===== config.mk =====
export PLATFORM = asap7
export DESIGN_NAME = pc_adder_flat
export DESIGN_NICKNAME = d
export VERILOG_FILES = /design/src/rtl/pc_adder_pkg.sv /design/src/rtl/pc_adder_if.sv /design/src/rtl/pc_adder_inc_core.sv /design/src/rtl/pc_adder.sv /design/src/flat_wrapper.sv
export SDC_FILE = /design/constraint.sdc
export NUM_CORES = 1
export LEC_CHECK = 0
export BUFFER_PORTS_ARGS = -buffer_cell BUFx2_ASAP7_75t_R
export CORE_ASPECT_RATIO = 0.75
export CORE_MARGIN = 2
export CORE_UTILIZATION = 35
export CORNER = TC
export DETAILED_ROUTE_END_ITERATION = 10
export SLEW_MARGIN = 20
export SYNTH_ARGS = -nofsm -noshare
export SYNTH_HDL_FRONTEND = slang
export SYNTH_SLANG_ARGS = --single-unit

===== constraint.sdc =====
# times in ps, capacitances in fF
create_clock -name clk -period 450 [get_ports clk]
set_clock_uncertainty 15 [all_clocks]
set_input_delay 22.5 -clock clk [delete_from_list [all_inputs] [get_ports clk]]
set_output_delay 22.5 -clock clk [all_outputs]
set_load 1 [all_outputs]

===== src/rtl/pc_adder_pkg.sv =====
// Shared constants and types for the program-counter incrementer.
package pc_adder_pkg;

    localparam int XLEN_DEFAULT      = 32;
    localparam int PC_INC_NORMAL     = 4;
    localparam int PC_INC_COMPRESSED = 2;

    typedef logic [XLEN_DEFAULT-1:0] pc_t;

endpackage


===== src/rtl/pc_adder_if.sv =====
// Signal bundle between a PC producer and the pc_adder block.
// The master side drives the current PC and the compressed select.
// The slave side (the adder) returns the next PC, the flags and the registered copies.
interface pc_adder_if
    import pc_adder_pkg::*;
#(
    parameter int XLEN = XLEN_DEFAULT
);

    logic [XLEN-1:0] pc_in;
    logic            is_compressed;
    logic [XLEN-1:0] pc_out;
    logic            carry_out;
    logic            misaligned;
    logic [XLEN-1:0] pc_out_q;
    logic            wrap_seen;

    modport master (
        output pc_in,
        output is_compressed,
        input  pc_out,
        input  carry_out,
        input  misaligned,
        input  pc_out_q,
        input  wrap_seen
    );

    modport slave (
        input  pc_in,
        input  is_compressed,
        output pc_out,
        output carry_out,
        output misaligned,
        output pc_out_q,
        output wrap_seen
    );

endinterface


===== src/rtl/pc_adder_inc_core.sv =====
// Combinational core of the PC incrementer: sum, carry out of the top bit,
// and an alignment check against the increment currently in use.
// When PC_ADDER_COMPRESSED_EN is defined, is_compressed selects a +2 step;
// otherwise the step is always INC and is_compressed is never looked at.
module pc_inc_core
    import pc_adder_pkg::*;
#(
    parameter int XLEN = XLEN_DEFAULT,
    parameter int INC  = PC_INC_NORMAL
) (
    input  logic [XLEN-1:0] pc_in,
    input  logic            is_compressed,
    output logic [XLEN-1:0] pc_out,
    output logic            carry_out,
    output logic            misaligned
);

    logic [XLEN-1:0] inc;
    logic [XLEN:0]   sum;

`ifdef PC_ADDER_COMPRESSED_EN
    assign inc = is_compressed ? XLEN'(PC_INC_COMPRESSED) : XLEN'(INC);
`else
    // The select is kept as a port but must not influence the result,
    // so an X on it can never reach the outputs.
    logic unused_is_compressed;
    assign unused_is_compressed = is_compressed;
    assign inc = XLEN'(INC);
`endif

    // One extra bit captures the wrap past 2^XLEN-1.
    assign sum        = {1'b0, pc_in} + {1'b0, inc};
    assign pc_out     = sum[XLEN-1:0];
    assign carry_out  = sum[XLEN];

    // Increments are powers of two, so any set bit below the step is a misalignment.
    // The sum itself is never masked.
    assign misaligned = |(pc_in & (inc - XLEN'(1)));

endmodule


===== src/rtl/pc_adder.sv =====
// Program-counter adder top: wraps the combinational incrementer and adds a
// registered copy of the next PC plus a sticky wrap flag.
// Optional feature macro: PC_ADDER_COMPRESSED_EN (enables the +2 step).
module pc_adder
    import pc_adder_pkg::*;
#(
    parameter int XLEN = XLEN_DEFAULT,
    parameter int INC  = PC_INC_NORMAL
) (
    input logic         clk,
    input logic         rst,
    pc_adder_if.slave   bus
);

    logic [XLEN-1:0] next_pc;
    logic            carry;
    logic            misalign;
    logic [XLEN-1:0] pc_q;
    logic            wrap_q;

    pc_inc_core #(
        .XLEN (XLEN),
        .INC  (INC)
    ) u_core (
        .pc_in         (bus.pc_in),
        .is_compressed (bus.is_compressed),
        .pc_out        (next_pc),
        .carry_out     (carry),
        .misaligned    (misalign)
    );

    // Register the next PC and accumulate any wrap; reset wins over the update.
    always_ff @(posedge clk) begin
        if (rst) begin
            pc_q   <= '0;
            wrap_q <= 1'b0;
        end else begin
            pc_q   <= next_pc;
            wrap_q <= wrap_q | carry;
        end
    end

    assign bus.pc_out     = next_pc;
    assign bus.carry_out  = carry;
    assign bus.misaligned = misalign;
    assign bus.pc_out_q   = pc_q;
    assign bus.wrap_seen  = wrap_q;

endmodule


===== src/flat_wrapper.sv =====
// flat-port wrapper written by rule: the top's interface ports become plain ports
module pc_adder_flat import pc_adder_pkg::*;
#(
    parameter int XLEN = XLEN_DEFAULT,
    parameter int INC  = PC_INC_NORMAL
)
  (clk, rst, bus_pc_in, bus_is_compressed, bus_pc_out, bus_carry_out, bus_misaligned, bus_pc_out_q, bus_wrap_seen);
  pc_adder_if #(.XLEN(XLEN)) bus_i ();
  input logic clk;
  input logic rst;
  input wire logic [$bits(bus_i.pc_in)-1:0] bus_pc_in;
  input wire logic [$bits(bus_i.is_compressed)-1:0] bus_is_compressed;
  output wire logic [$bits(bus_i.pc_out)-1:0] bus_pc_out;
  output wire logic [$bits(bus_i.carry_out)-1:0] bus_carry_out;
  output wire logic [$bits(bus_i.misaligned)-1:0] bus_misaligned;
  output wire logic [$bits(bus_i.pc_out_q)-1:0] bus_pc_out_q;
  output wire logic [$bits(bus_i.wrap_seen)-1:0] bus_wrap_seen;
  assign bus_i.pc_in = bus_pc_in;
  assign bus_i.is_compressed = bus_is_compressed;
  assign bus_pc_out = bus_i.pc_out;
  assign bus_carry_out = bus_i.carry_out;
  assign bus_misaligned = bus_i.misaligned;
  assign bus_pc_out_q = bus_i.pc_out_q;
  assign bus_wrap_seen = bus_i.wrap_seen;
  pc_adder #(.XLEN(XLEN), .INC(INC)) u_core (.clk(clk), .rst(rst), .bus(bus_i));
endmodule

# Word-level counts from Yosys, hierarchy flattened
# Cells that the tools add are included.
# classes
add_sub_neg	1
bitwise	1
n_reduce_logical	1
# op_table
op	count
$add 32x3->33 const B	1
$reduce_or 2->1	1
$or 1x1->1	1
# totals
reg_bits	33
word_cells	5
in_bits	35

# Depth between registers and ports, before layout
# Gate-level depths: netlist (run 1).
# depth
depth_word	2
mapped_depth	6
mapped_depth_nobuf	4

# Cells and area by module
# From an unflattened synthesis (run 1), not the netlist that was laid out.
# unflattened
cells_unflattened	190
area_unflattened_um2	25.515
# by_module_without_submodules
module	n_inst	area_each_um2	seq_area_each_um2	cells_each
pc_adder	1	14.726	9.623	103
pc_inc_core	1	10.789	0.000	87

# Worst setup path before layout (run 1)
# Ideal clock, no wire load.
# synth_timing
path_kind	input port to output port
startpoint	input port bus_pc_in[17]
endpoint	output port bus_pc_out[20]
t_arrival_ps	187.1
required_time_ps	412.5
n_path_buf	2
slack_ps	225.4
stages	6
cell_sequence	BUFx2 -> AND4x1 -> BUFx2 -> AND3x1 -> AND3x1 -> OR2x2
# synth_via
elab_chain_len	1
# synth_rtl
element	line_no	source
start: declaration	flat_wrapper.sv:11	input wire logic [$bits(bus_i.pc_in)-1:0] bus_pc_in;
$add 32x3->33	pc_adder_inc_core.sv:32	assign sum = {1'b0, pc_in} + {1'b0, inc};
end: declaration	flat_wrapper.sv:13	output wire logic [$bits(bus_i.pc_out)-1:0] bus_pc_out;
# No other way between the ends.

# Worst setup path in the final report (run 1)
# layout_timing
startpoint	input port bus_pc_in[2]
endpoint	output port bus_pc_out[30]
# Same word-level chain as after synthesis.

==> impl_metrics.yaml, run 1 <==
outcome:
  status: "finished clean"
placement:
  gp_congestion: 0.562
  hpwl_um: 662
  port_buffers: 100
finish:
  layout_commonest_cell: "BUFx2"
  fill_cells: 475
  layout-drive-gt1-share: 0.592
  final_cell_mix: "BUFx2, INVx1, DFFHQNx1"
  antenna_cells: 0
  nNetsFinal: 399
  synthToLayoutAreaGrowth_pct: 39.1
clocking:
  root_buffer: "BUFx2"
  htreeDepth: 2
  cts_tree: "built"
  clk_latency_ps: 52
  path_clk_slew_ps: 32
  cts.sinks: 33
  cts_buffer_depth: 2
  cts_buffers: 5
timing:
  hold_ws_ps: 2.47
  finalCriticalPeriod_ps: 321
  relSlewSlack: 0.682
  worst_pin_slew_ps: 102
  fmax_mhz: 3120
  rsz0062_at_grt: "no"
  tns_ps: 0
  finalHoldViolCount: 0
  setup_viol: 0
  slew_violations: 0
  fin_crit_sh: 0.713
drt:
  drc: 0
  ant_nets: 0
  first_iter_violations: 35
  firstDrtPassIters: 2
  wl_um: 796
  vias_per_cell: 5.89
  vias: 2479
  detail_route.wl_per_cell_um: 1.89
grt:
  grt_pass1_vias: 2361
  use_m4: 0.0347
  grt_first_pass_wirelength_mm: 1.19
  grt_use_m2: 0.113
  gr-total-overflow: 0
  grt_max_degree: 20
  grtUsageTotal: 0.0551
  busiest_layer: "M2"
  use_m3: 0.0974
pwr:
  power.leakage_uw: 0.0320
  irDropWorstVdd_uv: 1860
  power_density_nw_per_um2: 4810
worst_hold_path:
  min_path_type: "input port to register"
floorplanning:
  row_count: 28
  io_pins: 102
  core_area_um2: 78.0
  dieArea_um2: 170
  initial_core_util: 0.364
  die_h_um: 11.8
  fp.dieW_um: 14.4
worst_setup_path:
  endpoint: "bus_pc_out[30]"
  startpoint_type: "input port"
  path_max_fanout: 15
  reg2reg_from: "u_core.bus.wrap_seen"
  critPathArrivalTime_ps: 283
  path_class: "input port to primary output"
  reg2reg_depth: 2
  crit_required_ps: 413
  endpoint_kind: "primary output"
  startpoint: "bus_pc_in[2]"
  reg2reg_slack_ps: 338
  reg2reg_to: "u_core.bus.wrap_seen"
flow_run:
  drv_cap: 0
yosys:
  ys_seq_elements: 33
  ys_types: 24
  avgSynthCellArea_um2: 0.121
  syn_nets: 270
  seq_area_frac_synth: 0.340
  postSynthCellCount: 235
  synth_area_um2: 28.3
  yosysWarnings: 1
-- critical path, stage by stage --
cell and delay (ps):
BUFx2 13, BUFx2 26, AND4x2 66, AND3x1 60, AND4x2 48, XOR2x1 23, BUFx2 21
-- cell usage after synthesis --
cell / count / area [um^2]
INVx1: 49 / 2.14
DFFHQNx1: 33 / 9.62
AND2x2: 24 / 2.10
AND4x1: 20 / 2.04
AND3x1: 19 / 1.66
OA21x2: 14 / 1.43
OR2x2: 13 / 1.14
XOR2x2: 11 / 1.76
AOI21x1: 8 / 0.933
BUFx2: 7 / 0.510
NAND2x1: 7 / 0.612
AND4x2: 6 / 0.700
AND5x1: 5 / 0.583
XNOR2x2: 5 / 0.802
NAND3x1: 3 / 0.481
OA31x2: 3 / 0.656
AND2x4: 1 / 0.146
AND5x2: 1 / 0.292
AO21x1: 1 / 0.0875
BUFx6f: 1 / 0.146
NOR2x1: 1 / 0.0875
OAI21x1: 1 / 0.117
OR5x1: 1 / 0.117
XOR2x1: 1 / 0.175
-- metal layers --
layer	part of all wire	routed length, um
M3	0.40	322
M2	0.41	324
M7	0	0
M4	0.11	85
M5	0.079	63
M6	0	0
-- cell families (layout without fill, tap and decap cells) --
family,Yosys count,in the layout,synth area share
and+or+nand+nor,101,101,0.351
DFF,33,33,0.340
AOI/OAI and AO/OA,27,27,0.114
xor gates and xnor gates,17,17,0.0967
buffers and inverters,57,187,0.0988
-- layout make-up --
cell class / instances / area (um^2) / share of cell area
Multi-Input combinational cell: 145 / 15.9 / 0.404
Timing Repair Buffer: 130 / 9.49 / 0.241
Tap cell: 56 / 1.63 / 0.0414
Clock inverter: 1 / 0.0729 / 0.00185
Sequential cell: 33 / 9.62 / 0.244
Clock buffer: 7 / 0.554 / 0.0140
Inverter: 49 / 2.14 / 0.0543
-- flip-flops by register name (all words and copies together) (netlist names) --
| register | count |
|---|---|
| u_core.bus.pc_out_q | 32 |
| u_core.bus.wrap_seen | 1 |
-- through the flow --
stage	total power (uW)	util	worst slack, ps	instance area, um^2	instances
6_report	190	0.506	129	39.4	421
5_1_grt	197	0.506	118	39.4	421
4_1_cts	191	0.501	128	39.1	416
3_5_place_dp	141	0.471	144	36.7	384
3_3_place_gp	140	0.471	146	36.7	384
2_1_floorplan	119	-	225	28.3	235
-- power by group --
group          leakage (uW)  switching (uW)  total (uW)  internal (uW)
Combinational        0.0239            22.4        50.0           27.7
Clock              0.000622            30.5        49.0           18.4
Sequential          0.00751            1.27        90.6           89.3
Total                0.0320            54.2         190            135
-- how the worst min path moves through the flow --
| stage | start | to | slack (ps) | cells past startpoint |
|---|---|---|---|---|
| global route | bus_pc_in[27] | u_core.bus.pc_out_q[27] | 0.01 | 4 |
| CTS | bus_pc_in[27] | u_core.bus.pc_out_q[27] | 0.06 | 4 |
| detailed placement | rst | u_core.bus.pc_out_q[2] | 25 | 2 |
| global placement | rst | u_core.bus.pc_out_q[2] | 25 | 2 |
| finish | bus_pc_in[27] | u_core.bus.pc_out_q[27] | 2 | 4 |
| floorplan | rst | u_core.bus.pc_out_q[2] | 3 | 1 |
-- timing repair --
item / 4_1_cts / 5_1_grt
hold endpoints to repair: 19 / 5
setup buffers: 0 / 0
hold buffers: 24 / 5
gates resized for setup: 0 / 0
No activity file was read; power rests on OpenSTA's default activity.
==> inputs of run 2 (changes only) <==
--- a/config.mk
+++ b/config.mk
@@ -5,6 +5,7 @@
 export SDC_FILE = /design/constraint.sdc
 export NUM_CORES = 1
 export LEC_CHECK = 0
+export ABC_AREA = 1
 export BUFFER_PORTS_ARGS = -buffer_cell BUFx2_ASAP7_75t_R
 export CORE_ASPECT_RATIO = 0.75
 export CORE_MARGIN = 2
==> constraint.sdc (replaced) <==
# times in ps, capacitances in fF
create_clock -name clk -period 270 [get_ports clk]
set_clock_uncertainty 15 [all_clocks]
set_input_delay 13.5 -clock clk [delete_from_list [all_inputs] [get_ports clk]]
set_output_delay 13.5 -clock clk [all_outputs]
set_load 1 [all_outputs]
==> run 2 against run 1 <==
Net effect: first-iteration DRC count up 11%; area after synthesis up 20%; synthesized cell count up 32%; highest routed layer unchanged; clock power up 120%; non-clock buffer count up 52; sequential power up 67%; setup slack worse by 120 ps; critical path type unchanged.
==> impl_metrics.yaml, run 2 <==
clocking:
  cts_buffer_depth: 2
  cts_tree: "built"
  htreeDepth: 2
  clk_latency_ps: 55
  cts.sinks: 33
  path_clk_slew_ps: 23
  cts_buffers: 5
  root_buffer: "BUFx4"
yosys:
  postSynthCellCount: 310
  seq_area_frac_synth: 0.283
  synth-simple-area-share: 0.466
  synth_compound_area_frac: 0.100
  yosys.area_share.adder: 0
  synthFlopType: "DFFHQNx1"
  avgSynthCellArea_um2: 0.110
  async_flop_share: 0
  synth_top_area_cell: "DFFHQNx1"
  synth_top_area_frac: 0.283
  yosysMostFrequentCell: "INVx1"
  synth_area_leaders: "DFFHQNx1, NAND2x1, INVx1"
  synthTopCellsByCount: "INVx1, NAND2x1, NOR2x1, DFFHQNx1, AND2x2"
  synth-xor-area-share: 0.0472
  synth_area_um2: 34.0
  yosysWarnings: 1
  synth_comb_area_leader: "simple AND/OR/NAND/NOR gates"
  ys_types: 20
  syn_nets: 345
  ys_seq_elements: 33
grt:
  grt_pass1_vias: 2935
  busiest_layer: "M2"
  grt_use_m2: 0.132
  grt_first_pass_wirelength_mm: 1.43
  gr-total-overflow: 0
  grt_max_degree: 18
  use_m4: 0.0236
  use_m3: 0.109
  grtUsageTotal: 0.0590
drt:
  vias_per_cell: 5.33
  first_iter_violations: 39
  vias: 2971
  drc: 0
  ant_nets: 0
  detail_route.wl_per_cell_um: 1.67
  wl_um: 930
  firstDrtPassIters: 2
timing:
  relSlewSlack: 0.621
  setup_viol: 0
  rsz0062_at_grt: "no"
  worst_pin_slew_ps: 121
  fmax_mhz: 3880
  fin_crit_sh: 0.955
  finalCriticalPeriod_ps: 258
  finalHoldViolCount: 0
  slew_violations: 0
  tns_ps: 0
placement:
  hpwl_um: 756
  port_buffers: 100
  gp_congestion: 0.563
  placed_area_um2: 42.8
worst_setup_path:
  path_class: "input port to primary output"
  crit_required_ps: 242
  startpoint_type: "input port"
  path_max_fanout: 6
  critPathArrivalTime_ps: 229
  endpoint_kind: "primary output"
  reg2reg_slack_ps: 171
finish:
  nNetsFinal: 529
  synthToLayoutAreaGrowth_pct: 46.5
  fin_area_um2: 49.8
  layout_commonest_cell: "BUFx2"
  postLayoutCoreUtil: 0.527
  layout-drive-gt1-share: 0.487
  largest_register_ffs: 32
  final_cell_mix: "BUFx2, INVx1, NAND2x1"
  antenna_cells: 0
floorplanning:
  core_area_um2: 94.5
  die_h_um: 12.5
  row_count: 31
  dieArea_um2: 193
  initial_core_util: 0.360
  fp.dieW_um: 15.4
  io_pins: 102
worst_hold_path:
  min_path_type: "input port to register"
flow_run:
  drv_cap: 0
pwr:
  power_density_nw_per_um2: 7280
  power.leakage_uw: 0.0394
  irDropWorstVdd_uv: 4320
outcome:
  status: "finished clean"
## run 2: changes by cell type in the layout (fill, tap and decap cells not counted), moves of 12 or more
| cell | delta |
|---|---|
| OAI21x1 | +12 |
| AND4x1 | -19 |
| BUFx2 | +41 |
| AND3x1 | -13 |
| NAND2x1 | +57 |
| INVx1 | +21 |
| OA21x2 | -14 |
| NOR2x1 | +34 |
## run 2: per-stage QoR
stage	worst slack, ps	total power (uW)	hold WS [ps]	cells
global route	1.00	376	2.45	557
finish	12.2	363	2.41	557
global placement	25.3	241	20.9	468
detailed placement	21.4	241	21.9	468
CTS	4.87	366	1.59	552
floorplan	72.7	203	-4.09	310
## run 2: per-layer routing
layer  wire length [um]  part of all wire
M5                   74             0.080
M6                    0                 0
M7                    0                 0
M4                   79             0.085
M2                  397              0.43
M3                  379              0.41
## run 2: timing repair
| item | 4_1_cts | 5_1_grt |
|---|---|---|
| endpoints found under the setup margin | 0 | 7 |
| hold buffers | 76 | 0 |
| resized for setup | 0 | 3 |
| setup buffers | 0 | 5 |
| endpoints found under the hold margin | 32 | 0 |
## run 2: logic make-up after synthesis
kind of cell	after synthesis
AND/OR/NAND/NOR	160
buffers and inverters	77
flip-flops	33
AO/OA/AOI/OAI	30
XOR/XNOR	10
## run 2: worst paths after layout
kind / cells past startpoint / endpoint / start
worst max-delay path: 10 / bus_pc_out[24] / bus_pc_in[2]
worst min-delay path: 4 / u_core.bus.pc_out_q[4] / bus_pc_in[4]
worst max register to register: 1 / u_core.bus.wrap_seen / u_core.bus.wrap_seen
worst min register to register: 1 / u_core.bus.wrap_seen / u_core.bus.wrap_seen
## run 2: worst max-delay path, cell delays in order
cell and delay [ps]:
BUFx2 17, BUFx2 24, NAND2x2 23, NOR2x2 27, NAND2x1 28, NOR2x2 24
INVx1 21, OAI21x1 17, NAND2x1 14, BUFx2 20
## run 2: cell type report
class                      count  area, um^2
clock buffer                   6       0.714
clock inverter                 2       0.146
fill                         544        44.7
inverter                      72        3.18
multi-input combinational    200        20.9
sequential                    33        9.62
tap                           62        1.81
timing repair buffer         182        13.4
## run 2: power breakdown
group | switching (uW) | total (uW) | internal [uW] | leakage, uW
sequential | 2.14 | 151 | 149 | 0.00751
clock | 56.6 | 109 | 52.0 | 0.00106
combinational | 50.9 | 103 | 52.2 | 0.0309
==> inputs of run 3 (changes only) <==
--- a/config.mk
+++ b/config.mk
@@ -9,9 +9,10 @@
 export BUFFER_PORTS_ARGS = -buffer_cell BUFx2_ASAP7_75t_R
 export CORE_ASPECT_RATIO = 0.75
 export CORE_MARGIN = 2
-export CORE_UTILIZATION = 35
+export CORE_UTILIZATION = 46
 export CORNER = TC
 export DETAILED_ROUTE_END_ITERATION = 10
+export PLACE_DENSITY = 0.79
 export SLEW_MARGIN = 20
 export SYNTH_ARGS = -nofsm -noshare
 export SYNTH_HDL_FRONTEND = slang
==> run 3 against run 2 <==
Net effect: routed wire length rose by 3.5%; final area fell by 0.38%; sequential cell count unchanged; first-iteration DRC count rose by 33%; largest power group unchanged; highest routed layer unchanged.
==> impl_metrics.yaml, run 3 (synthesized netlist as in run 2, its figures left out) <==
drt:
  wl_um: 963
  highest_layer: "M5"
  vias: 3099
  firstDrtPassIters: 2
  wl_m3_um: 452
  ant_nets: 0
  wl_m4_um: 106
  drc: 0
  wirelength_m2_um: 337
  detail_route.wl_per_cell_um: 1.75
  first_iter_violations: 52
  vias_per_cell: 5.62
worst_setup_path:
  slowest_delay_ps: 28
  reg2reg_from: "u_core.bus.wrap_seen"
  reg2reg_depth: 1
  path_max_fanout: 5
  path_cells: "BUFx2 > BUFx2 > NAND2x2 > NOR2x2 > NAND2x2 > BUFx3 > NOR2x2 > INVx1 > OAI21x1 > NAND2x1 > BUFx2"
  path_class: "input port to primary output"
  crit_top_cell: "BUFx2"
  reg2reg_to: "u_core.bus.wrap_seen"
  startpoint_type: "input port"
  reg2reg_slack_ps: 168
  crit_slowest_cell: "NAND2x2"
  crit_required_ps: 242
  endpoint_kind: "primary output"
  critPathArrivalTime_ps: 236
floorplanning:
  die_h_um: 11.4
  io_pins: 102
  core_area_um2: 69.0
  fp.dieW_um: 13.9
  row_count: 26
  dieArea_um2: 159
  initial_core_util: 0.493
finish:
  synthToLayoutAreaGrowth_pct: 45.9
  antenna_cells: 0
  largest_register_ffs: 32
  nNetsFinal: 533
  fin_area_um2: 49.6
  layout_commonest_cell: "BUFx2"
  layout-drive-gt1-share: 0.487
  final_cell_mix: "BUFx2, INVx1, NAND2x1"
grt:
  gr-total-overflow: 0
  grt_pass1_vias: 3040
  grt_first_pass_wirelength_mm: 1.51
  grtUsageTotal: 0.0732
  grt_max_degree: 18
worst_hold_path:
  min_path_type: "input port to register"
  min-delay-start: "bus_pc_in[14]"
  hold_end: "u_core.bus.pc_out_q[14]"
  hold_depth: 4
placement:
  placed_area_um2: 42.5
  pre_cts_ws_ps: 23.4
  hpwl_um: 746
  port_buffers: 100
  gp_congestion: 0.555
clocking:
  cts_buffers: 5
  clk_latency_ps: 53
  cts_tree: "built"
  root_buffer: "BUFx2"
  path_clk_slew_ps: 36
  cts.sinks: 33
  cts_buffer_depth: 2
  htreeDepth: 2
pwr:
  irDropWorstVdd_uv: 3160
  power_density_nw_per_um2: 7040
  p_sw_uw: 110
  power_frac_seq: 0.431
  pwr-share-comb: 0.301
  intPower_uw: 239
  clockPowerShare: 0.268
  power.leakage_uw: 0.0393
  swShare: 0.316
timing:
  relSlewSlack: 0.638
  setup_viol: 0
  finalCriticalPeriod_ps: 264
  finalHoldViolCount: 0
  worst_pin_slew_ps: 116
  slew_violations: 0
  fmax_mhz: 3790
  setup_slack_ps: 5.87
  fin_crit_sh: 0.978
outcome:
  status: "finished clean"
flow_run:
  drv_cap: 0
-- run 3: cell types whose count changed in the layout (fill, tap and decap cells not counted) --
cell   before  now
BUFx2     176  186
BUFx3       5    4
BUFx4       5    0
INVx1      70   72
INVx2       2    0
-- run 3: worst max path at each step --
| stage | startpoint | endpoint | slack, ps |
|---|---|---|---|
| 2_1_floorplan | bus_pc_in[3] | u_core.bus.pc_out_q[18] | 73 |
| 3_3_place_gp | bus_pc_in[2] | bus_pc_out[26] | 27 |
| 3_5_place_dp | bus_pc_in[2] | bus_pc_out[24] | 23 |
| 4_1_cts | bus_pc_in[2] | bus_pc_out[24] | 7 |
| 5_1_grt | bus_pc_in[2] | bus_pc_out[26] | -1 |
| 6_report | bus_pc_in[2] | bus_pc_out[29] | 6 |
-- run 3: what timing repair did --
item / 4_1_cts / 5_1_grt
endpoints found under the hold margin: 32 / 0
gates resized for setup: 0 / 1
setup buffers: 0 / 4
hold buffers: 81 / 0
setup endpoints to repair: 0 / 7
-- run 3: layer usage --
metal / global-route usage / vias to the layer above
M1: - / 1281
M2: 0.148 / 1536
M3: 0.148 / 213
M4: 0.0290 / 69
M5: 0.0299 / 0
M6: 0 / 0
M7: 0 / -
-- run 3: worst max-delay path, delay by kind of cell --
family | cells | cell delay, ps
and+or+nand+nor | 5 | 103
buffers and inverters | 5 | 102
AOI/OAI and AO/OA | 1 | 14
-- run 3: layout make-up --
class                      count  area, um^2
multi-input combinational    200        20.9
fill                         350        19.4
timing repair buffer         186        13.7
sequential                    33        9.62
inverter                      72        3.15
tap                           52        1.52
clock buffer                   6       0.569
clock inverter                 2       0.146
-- run 3: stage by stage --
stage / util / hold slack [ps] / setup TNS [ps] / total power (uW) / instances
global placement: 0.616 / 20.7 / 0 / 240 / 458
CTS: 0.712 / 2.72 / 0 / 350 / 547
detailed placement: 0.616 / 21.8 / 0 / 241 / 458
finish: 0.719 / 4.68 / 0 / 349 / 551
global route: 0.719 / 1.51 / -2.10 / 362 / 551
floorplan: - / -4.09 / 0 / 203 / 310
-- run 3: power by group through the flow --
| stage | Sequential, uW | Clock, uW | Combinational [uW] |
|---|---|---|---|
| detailed placement | 157 | 0 | 84.7 |
| finish | 151 | 93.6 | 105 |
| CTS | 151 | 94.9 | 105 |
| global route | 151 | 100 | 111 |
| floorplan | 156 | 0 | 46.3 |
| global placement | 156 | 0 | 83.8 |
